[src/rtl/aliens_bus_pkg.sv]
// ---------------------------------------------------------------------------
// aliens_bus_pkg
// Purpose : Fixed memory map of the Aliens main CPU (Konami-2) bus.
//           All region constants are word addresses on ADRF3 = A[15:3],
//           so each byte range 0xLLLL-0xHHHH appears here as LLLL>>3 .. HHHH>>3.
// Contents: region_t (inclusive base/limit pair), one constant per decoded
//           region and the in_region() helper used by the decoder.
// ---------------------------------------------------------------------------
package aliens_bus_pkg;

    typedef struct packed {
        logic [12:0] base;
        logic [12:0] limit;
    } region_t;

    // Program ROM, 0x8000-0xFFFF
    localparam region_t ROM_REGION     = '{base: 13'h1000, limit: 13'h1FFF};
    // Banked ROM window, 0x2000-0x3FFF
    localparam region_t BANK_REGION    = '{base: 13'h0400, limit: 13'h07FF};
    // Bank-0 window shared by palette and work RAM, 0x0000-0x03FF
    localparam region_t BANK0_REGION   = '{base: 13'h0000, limit: 13'h007F};
    // Work RAM proper, 0x0400-0x1FFF
    localparam region_t WORK_REGION    = '{base: 13'h0080, limit: 13'h03FF};
    // I/O registers, 0x5F80-0x5F9F
    localparam region_t IO_REGION      = '{base: 13'h0BF0, limit: 13'h0BF3};
    // K051937 control registers, 0x7800-0x7807
    localparam region_t K051937_REGION = '{base: 13'h0F00, limit: 13'h0F00};
    // K051960 sprite RAM, 0x7C00-0x7FFF
    localparam region_t K051960_REGION = '{base: 13'h0F80, limit: 13'h0FFF};
    // Whole video-chip window, 0x4000-0x7FFF
    localparam region_t VID_REGION     = '{base: 13'h0800, limit: 13'h0FFF};

    function automatic logic in_region(input logic [12:0] adr, input region_t r);
        return (adr >= r.base) && (adr <= r.limit);
    endfunction

endpackage

[src/rtl/aliens_addr_decode.sv]
// ---------------------------------------------------------------------------
// aliens_addr_decode
// Purpose : Purely combinational address decode for the Aliens main CPU bus.
// Inputs  : ADRF3 (A[15:3]), AS (active low), BK4 (palette/work bank-0 select),
//           INIT (suppresses selects), WOCO (work-RAM enable), RMRD (video ROM
//           read mode, hands the object window to the K052109).
// Outputs : PROG, BANK, WORK, CRAMCS, VRAMCS, OBJCS, IOCS (all active low),
//           fast_n (non-video cycle), vid_n (video-chip cycle needing a wait).
// ---------------------------------------------------------------------------
module aliens_addr_decode
    import aliens_bus_pkg::*;
(
    input  logic [12:0] ADRF3,
    input  logic        AS,
    input  logic        BK4,
    input  logic        INIT,
    input  logic        WOCO,
    input  logic        RMRD,
    output logic        PROG,
    output logic        BANK,
    output logic        WORK,
    output logic        CRAMCS,
    output logic        VRAMCS,
    output logic        OBJCS,
    output logic        IOCS,
    output logic        fast_n,
    output logic        vid_n
);

    logic cycle_on;
    logic hit_rom;
    logic hit_bank;
    logic hit_bank0;
    logic hit_work;
    logic hit_io;
    logic hit_obj;
    logic hit_vid;

    // Region hits are independent of AS/INIT; the select qualification is
    // applied afterwards so the region flags below can ignore INIT.
    always_comb begin
        hit_rom   = in_region(ADRF3, ROM_REGION);
        hit_bank  = in_region(ADRF3, BANK_REGION);
        hit_bank0 = in_region(ADRF3, BANK0_REGION);
        hit_work  = in_region(ADRF3, WORK_REGION);
        hit_io    = in_region(ADRF3, IO_REGION);
        hit_vid   = in_region(ADRF3, VID_REGION);
        // With RMRD set the K052109 owns the object window for ROM readback.
        hit_obj   = !RMRD && (in_region(ADRF3, K051937_REGION) ||
                              in_region(ADRF3, K051960_REGION));
    end

    // Active-low selects. VRAMCS takes whatever is left of the video window
    // once the I/O and object holes are carved out.
    always_comb begin
        cycle_on = !AS && !INIT;
        PROG     = !(cycle_on && hit_rom);
        BANK     = !(cycle_on && hit_bank);
        CRAMCS   = !(cycle_on && hit_bank0 && BK4);
        WORK     = !(cycle_on && WOCO && (hit_work || (hit_bank0 && !BK4)));
        IOCS     = !(cycle_on && hit_io);
        OBJCS    = !(cycle_on && hit_obj);
        VRAMCS   = !(cycle_on && hit_vid && !hit_io && !hit_obj);
    end

    // fast_n ignores INIT/WOCO on purpose: an unselected non-video access
    // must still be acknowledged or the CPU would hang. vid_n keys off the
    // qualified IOCS, so an I/O address under INIT is treated as video.
    always_comb begin
        fast_n = !(!AS && !hit_vid);
        vid_n  = !(!AS && hit_vid && IOCS);
    end

endmodule

[src/rtl/aliens_bus_ctrl.sv]
// ---------------------------------------------------------------------------
// aliens_bus_ctrl
// Purpose : Aliens main CPU bus controller: address decode plus the DTAC
//           wait-state generator that aligns video-chip cycles to CKE/CKQ.
// Inputs  : SYSCLK, nRESET (async, active low), CK12_CE / NCK12_CE / CKQ_CE
//           (single-SYSCLK phase strobes), CKE, CKQ (CPU phase levels),
//           AS, ADRF3, BK4, INIT, WOCO, RMRD.
// Outputs : PROG, BANK, WORK, CRAMCS, VRAMCS, OBJCS, IOCS (active-low
//           selects) and DTAC (active-low data acknowledge).
// ---------------------------------------------------------------------------
module aliens_bus_ctrl
    import aliens_bus_pkg::*;
(
    input  logic        SYSCLK,
    input  logic        nRESET,
    input  logic        CK12_CE,
    input  logic        NCK12_CE,
    input  logic        CKQ_CE,
    input  logic        CKE,
    input  logic        CKQ,
    input  logic        AS,
    input  logic [12:0] ADRF3,
    input  logic        BK4,
    input  logic        INIT,
    input  logic        WOCO,
    input  logic        RMRD,
    output logic        PROG,
    output logic        BANK,
    output logic        WORK,
    output logic        CRAMCS,
    output logic        VRAMCS,
    output logic        OBJCS,
    output logic        IOCS,
    output logic        DTAC
);

    logic fast_n;
    logic vid_n;
    logic s1;
    logic s2;
    logic dtac_q;
    logic vrdy_n;
    logic d_next;

    aliens_addr_decode u_decode (
        .ADRF3  (ADRF3),
        .AS     (AS),
        .BK4    (BK4),
        .INIT   (INIT),
        .WOCO   (WOCO),
        .RMRD   (RMRD),
        .PROG   (PROG),
        .BANK   (BANK),
        .WORK   (WORK),
        .CRAMCS (CRAMCS),
        .VRAMCS (VRAMCS),
        .OBJCS  (OBJCS),
        .IOCS   (IOCS),
        .fast_n (fast_n),
        .vid_n  (vid_n)
    );

    // A video cycle is ready once s1 has seen it on a CKQ edge; the ack
    // may then drop only while both CPU phases are high. s2 low marks a
    // fast (non-video or I/O) cycle, which forces the ack unconditionally.
    always_comb begin
        vrdy_n = s1 | vid_n;
        d_next = s2 & (~(CKE & CKQ) | vrdy_n);
    end

    // The three handshake flops. Each advances only on its own phase
    // strobe, so coincident strobes all see the pre-edge values. AS high
    // clears everything so an aborted cycle leaves nothing behind.
    always_ff @(posedge SYSCLK or negedge nRESET) begin
        if (!nRESET) begin
            s1     <= 1'b1;
            s2     <= 1'b1;
            dtac_q <= 1'b1;
        end else if (AS) begin
            s1     <= 1'b1;
            s2     <= 1'b1;
            dtac_q <= 1'b1;
        end else begin
            if (CKQ_CE) begin
                s1 <= vid_n;
            end
            if (CK12_CE) begin
                s2 <= fast_n & IOCS;
            end
            if (NCK12_CE) begin
                dtac_q <= d_next;
            end
        end
    end

    // Gating with AS releases the ack in the same cycle the strobe rises.
    always_comb begin
        DTAC = dtac_q | AS;
    end

endmodule

[config.mk]
export PLATFORM = asap7
export DESIGN_NAME = aliens_bus_ctrl
export DESIGN_NICKNAME = d
export VERILOG_FILES = /design/src/rtl/aliens_bus_pkg.sv /design/src/rtl/aliens_addr_decode.sv /design/src/rtl/aliens_bus_ctrl.sv
export SDC_FILE = /design/constraint.sdc
export NUM_CORES = 1
export LEC_CHECK = 0
export ABC_AREA = 1
export BUFFER_PORTS_ARGS = -buffer_cell BUFx2_ASAP7_75t_R
export CAP_MARGIN = 10
export CORE_AREA = 1 1 5.1 5.3
export CORNER = BC
export DETAILED_ROUTE_END_ITERATION = 6
export DIE_AREA = 0 0 6.1 6.3
export GPL_TIMING_DRIVEN = 0
export PLACE_DENSITY_LB_ADDON = 0.1
export SYNTH_ARGS = -nofsm -noshare
export SYNTH_HDL_FRONTEND = slang
export SYNTH_SLANG_ARGS = --single-unit
[constraint.sdc]
# times in ps, capacitances in fF
create_clock -name SYSCLK -period 150 [get_ports SYSCLK]
set_clock_uncertainty 15 [all_clocks]
set_input_delay 15 -clock SYSCLK [delete_from_list [all_inputs] [get_ports SYSCLK]]
set_output_delay 15 -clock SYSCLK [all_outputs]
set_load 3 [all_outputs]
==> results of run 1 <==
-- worst paths after layout --
kind	end	slack, ps	cells past startpoint
setup reg to reg	dtac_q	29	4
hold / removal	s1	4	3
max in group asynchronous	s1	98	4
setup / recovery	VRAMCS	6	8
min in group asynchronous	dtac_q	5	4
hold reg to reg	s1	38	2
-- worst max-delay path, stage by stage --
cell and delay (ps):
BUFx3 13, NOR2x2 12, INVx3 7, NOR2x2 8, NAND3x2 14, AND3x1 20, NAND2x1 7, BUFx3 15
-- routing by layer --
metal	vias to the layer above	part of all wire (%)	wire [µm]
M7	-	0	0
M6	0	0	0
M5	0	12	16
M4	16	16	22
M3	39	38	52
M2	278	33	45
M1	264	-	-
-- where the power goes --
| group | total [µW] | switching, µW | internal, µW |
|---|---|---|---|
| logic | 52.4 | 26.6 | 25.8 |
| registers | 30.6 | 1.77 | 28.8 |
| clock network | 51.0 | 16.3 | 34.8 |
| total | 134 | 44.6 | 89.4 |
-- state kept, by name, summed over array words and instances (netlist names) --
register and flops:
dtac_q 1, s1 1, s2 1
-- stage by stage --
stage                     hold slack, ps  power, µW  setup WS (ps)  util, %
after floorplan                    -25.8       54.0           33.3        -
after global placement             -2.25       77.6           2.28     56.1
after detailed placement           -2.22       77.8           1.52     56.1
after CTS                           3.96        133           1.54     61.4
after global routing                3.62        140           1.59     62.7
final                               4.06        134           5.79     62.7
-- layout make-up --
cell class                 count  area, µm²  area share, %
multi-input combinational     40       4.30           41.8
timing repair buffer          42       3.12           30.4
clock buffer                   4      0.292           2.84
tap                           30      0.875           8.51
tie                            3      0.131           1.28
sequential                     3       1.14           11.1
inverter                       9      0.423           4.11
-- cells in the final DEF (no fill, tap or decap), types with 2 or more instances in the layout --
cell	netlist	routed
BUFx2	0	42
BUFx3	0	4
DFFASRHQNx1	3	3
INVx1	8	8
NAND2x1	10	10
NAND3x1	2	2
NOR2x1	7	7
NOR2x2	2	2
OA21x2	2	2
OAI21x1	5	5
OR4x1	3	3
TIEHIx1	1	3
-- cell families (layout without fill, tap and decap cells) --
logic type	after synthesis	in the layout	synth area share, %
and+or+nand+nor	32	32	57.8
buffers and inverters	9	55	7.16
AOI/OAI and AO/OA	8	8	15.1
DFF	3	3	19.3
other	1	3	0.741
-- timing repair --
action                                  in CTS  in global routing
endpoints found under the setup margin       0                  1
hold buffers                                 8                  0
endpoints found under the hold margin        6                  0
setup buffers                                0                  2
gates resized for setup                      0                  2
==> impl_metrics.csv, run 1 <==
group,metric,value,unit
run_status,outcome,"finished, final reports clean",
timing,setup_violations,0,
global_routing,grt_use_m4,3.33,%
timing,post-route-period-util,96.1,%
synthesis,synth-main-ff-cell,"DFFASRHQNx1",
timing,fin_crit,144,ps
floorplanning,fp.dieH,6.30,µm
synthesis,async_flop_share,100,%
place,placed_cell_area,9.20,µm²
global_routing,grt_max_degree,7,
critical_path,start_kind,"input pin",
clock_network,htreeDepth,1,
clock_network,clock_sinks,3,
floorplanning,coreArea,16.4,µm²
clock_network,clk_pin_slew,7,ps
final_layout,syn2layout_area_growth,74.1,%
route,post-route-drc-count,0,
floorplanning,std_cell_rows,15,
place,gp_congestion,0.477,
synthesis,yosysWarnings,1,
route,dr.pass1.iters,2,
worst_hold_path,holdCritPathClass,"in2reg",
synthesis,synth_area_leaders,"DFFASRHQNx1 19%, NAND2x1 15%, NOR2x1 10%, OAI21x1 9.9%, INVx1 5.9%",
global_routing,grt_pass1_vias,686,
synthesis,yosysTopAreaCellShare,19.3,%
critical_path,timing.setup.critical_path_class,"in2out",
worst_hold_path,min_from,"CKQ_CE",
critical_path,r2r-start,"s1",
final_layout,fin_cells,131,
timing,hold_viol,0,
clock_network,cts_buffers,3,
global_routing,grt_pass1_wl,240,µm
route,ant_nets,0,
critical_path,crit_required,120,ps
global_routing,m3_usage,8.22,%
route,dr.first_iter.drc_count,6,
timing,rsz0062_at_grt,"false",
clock_network,insertion_delay,25,ps
route,vias,597,
timing,tns,0,ps
route,via_per_inst,4.56,
synthesis,ys_top_cells_by_count,"10 x NAND2x1, 8 x INVx1, 7 x NOR2x1, 5 x OAI21x1",
global_routing,grt_busiest_layer,"M2",
global_routing,use_m2,8.32,%
pwr,leakagePower,0.00613,µW
final_layout,diodes,0,
route,wl_per_cell,1.05,µm
final_layout,nets,127,
route,drt-total-wl,137,µm
final_layout,final_layout_size_suffix_gt1_share,55.4,%
floorplanning,io_pins,33,
place,placed_cells,117,
timing,drv_slew,0,
clock_network,ctsRootBufferMaster,"BUFx2",
synthesis,synth_most_common_cell,"NAND2x1",
synthesis,ys_seq_area_share,19.3,%
clock_network,clockBufferDepth,2,
flow_run,drv_cap,0,
synthesis,synth.avg_cell_area,0.111,µm²
pwr,power_density,13000,nW/µm²
synthesis,netlist_area,5.91,µm²
clock_network,cts_tree,"built",
synthesis,synth_top_area_cell,"DFFASRHQNx1",
timing,slew_headroom,89.0,%
critical_path,cp_max_fo,4,
pwr,ir_drop,3.65,mV
floorplanning,dieArea,38.4,µm²
floorplanning,initial_utilization,36.0,%
critical_path,end_kind,"primary output",
critical_path,worstPathArrival,114,ps
global_routing,grt_overflow_total,0,
place,port_buffers,32,
critical_path,crit_start,"ADRF3[12]",
synthesis,synth_cell_type_count,20,
final_layout,final_cell_area,10.3,µm²
synthesis,synthesis.instances,53,
floorplanning,die_x,6.10,µm
place,post-dp-hpwl,120,µm
final_layout,fillers,119,
timing,worst_pin_slew,35.0,ps
global_routing,grt_use_total,4.85,%
synthesis,synth_seq_cells,3,
timing,fmax,6930,MHz
Note: power is estimated with default switching activity, not from simulation.
==> inputs of run 2 (changes only) <==
clock period = 180 ps   (was 150 ps; I/O delays follow)
==> impl_metrics.csv, run 2 (synthesized netlist as in run 1, its figures left out) <==
group,metric,value,unit
run_status,outcome,"finished, final reports clean",
clock_network,clk_pin_slew,7,ps
clock_network,postCtsHoldBufs,7,
pwr,pwr-share-comb,38.5,%
route,wl_m2,45,µm
route,wl_per_cell,1.02,µm
final_layout,nets,124,
pwr,seqPwrFrac,23.2,%
final_layout,final_common_cell,"BUFx2",
route,ant_nets,0,
floorplanning,coreArea,16.4,µm²
pwr,ir_drop,3.46,mV
clock_network,cts_buffers,3,
flow_run,drv_cap,0,
clock_network,cts_tree,"built",
route,via_per_inst,4.57,
route,route.m3.wl,46,µm
final_layout,syn2layout_area_growth,69.4,%
timing,drv_slew,0,
floorplanning,initial_utilization,36.0,%
timing,fin_crit,154,ps
clock_network,cts_resized,0,
final_layout,largestRegisters,"dtac_q: 1 flops, s1: 1 flops, s2: 1 flops",
route,post-route-drc-count,0,
pwr,swShare,33.2,%
clock_network,clock_sinks,3,
floorplanning,io_pins,33,
route,wl_m4,23,µm
timing,hold_viol,0,
final_layout,final_layout_size_suffix_gt1_share,54.1,%
route,drt-total-wl,131,µm
timing,tns,0,ps
final_layout,final_cell_mix,"43 x BUFx2, 10 x NAND2x1, 8 x INVx1, 7 x NOR2x1, 5 x OAI21x1",
floorplanning,fp.dieH,6.30,µm
global_routing,grt_pass1_wl,233,µm
clock_network,ctsRootBufferMaster,"BUFx2",
global_routing,grt_max_degree,7,
timing,fmax,6510,MHz
pwr,power_density,11000,nW/µm²
global_routing,grt_overflow_total,0,
route,dr.pass1.iters,2,
clock_network,cts_setup_buffers,0,
global_routing,grt_use_total,4.71,%
timing,worst_pin_slew,35.1,ps
critical_path,cp_max_fo,4,
critical_path,timing.setup.critical_path_class,"in2out",
worst_hold_path,whs_path_depth,4,
place,gp_congestion,0.477,
pwr,power.total,110,µW
timing,post-route-period-util,85.4,%
route,highest_layer,"M5",
timing,slew_headroom,89.0,%
clock_network,insertion_delay,25,ps
critical_path,worstPathArrival,121,ps
final_layout,diodes,0,
critical_path,crit_required,147,ps
place,port_buffers,32,
timing,rsz0062_at_grt,"false",
place,post-dp-hpwl,120,µm
worst_hold_path,holdCritPathClass,"in2reg",
floorplanning,std_cell_rows,15,
pwr,p_clk_share,38.3,%
pwr,p_int,73.4,µW
critical_path,ff2ff_path_depth,4,
pwr,leakagePower,0.00579,µW
global_routing,grt_pass1_vias,676,
route,dr.first_iter.drc_count,1,
clock_network,htreeDepth,1,
pwr,netSwitchingPower,36.4,µW
floorplanning,dieArea,38.4,µm²
timing,setup_violations,0,
route,vias,585,
clock_network,clockBufferDepth,2,
critical_path,start_kind,"input pin",
critical_path,end_kind,"primary output",
floorplanning,die_x,6.10,µm
==> run 2: path summary, 6_finish.rpt <==
path | from | endpoint | slack (ps)
setup / recovery | ADRF3[12] | VRAMCS | 26
hold / removal | CK12_CE | s2 | 2
setup reg to reg | s1 | dtac_q | 59
hold reg to reg | s1 | s1 | 38
max in group asynchronous | nRESET | dtac_q | 125
min in group asynchronous | nRESET | s2 | 9
==> run 2: critical path, stage by stage <==
cell,delay [ps]
BUFx2,16
NOR2x2,12
INVx3,8
NOR2x2,9
NAND3x2,11
AND3x1,21
NAND2x1,7
BUFx2,17
==> run 2: cell type report <==
class | count | area [µm²]
Clock buffer | 4 | 0.292
Sequential cell | 3 | 1.14
Inverter | 9 | 0.423
Fill cell | 120 | 6.40
Multi-Input combinational cell | 40 | 4.30
Tie cell | 3 | 0.131
Timing Repair Buffer | 39 | 2.84
Tap cell | 30 | 0.875
==> run 2: power groups by stage <==
stage               clock [µW]  sequential [µW]  combinational, µW
CTS                       42.5             25.5               42.6
global placement             0             25.7               38.9
detailed placement           0             25.7               39.1
floorplan                    0             25.6               19.4
global route              44.3             25.5               44.7
finish                    42.1             25.5               42.3
==> run 2: per-layer routing <==
| metal | vias up | global-route usage, % |
|---|---|---|
| M1 | 259 | - |
| M2 | 271 | 8.30 |
| M3 | 39 | 7.65 |
| M4 | 16 | 3.33 |
| M5 | 0 | 4.46 |
| M6 | 0 | 0 |
| M7 | - | 0 |
==> run 2: per-stage QoR <==
stage          setup slack, ps  hold WS, ps  utilization, %  instances  instance area, µm²
4_1_cts                   25.5         2.36            61.0        128                10.0
3_5_place_dp              25.5        0.780            56.1        117                9.20
5_1_grt                   21.4         3.06            61.0        128                10.0
3_3_place_gp              26.3        0.746            56.1        117                9.20
6_report                  26.3         2.33            61.0        128                10.0
2_1_floorplan             57.3        -22.8               -         55                5.99
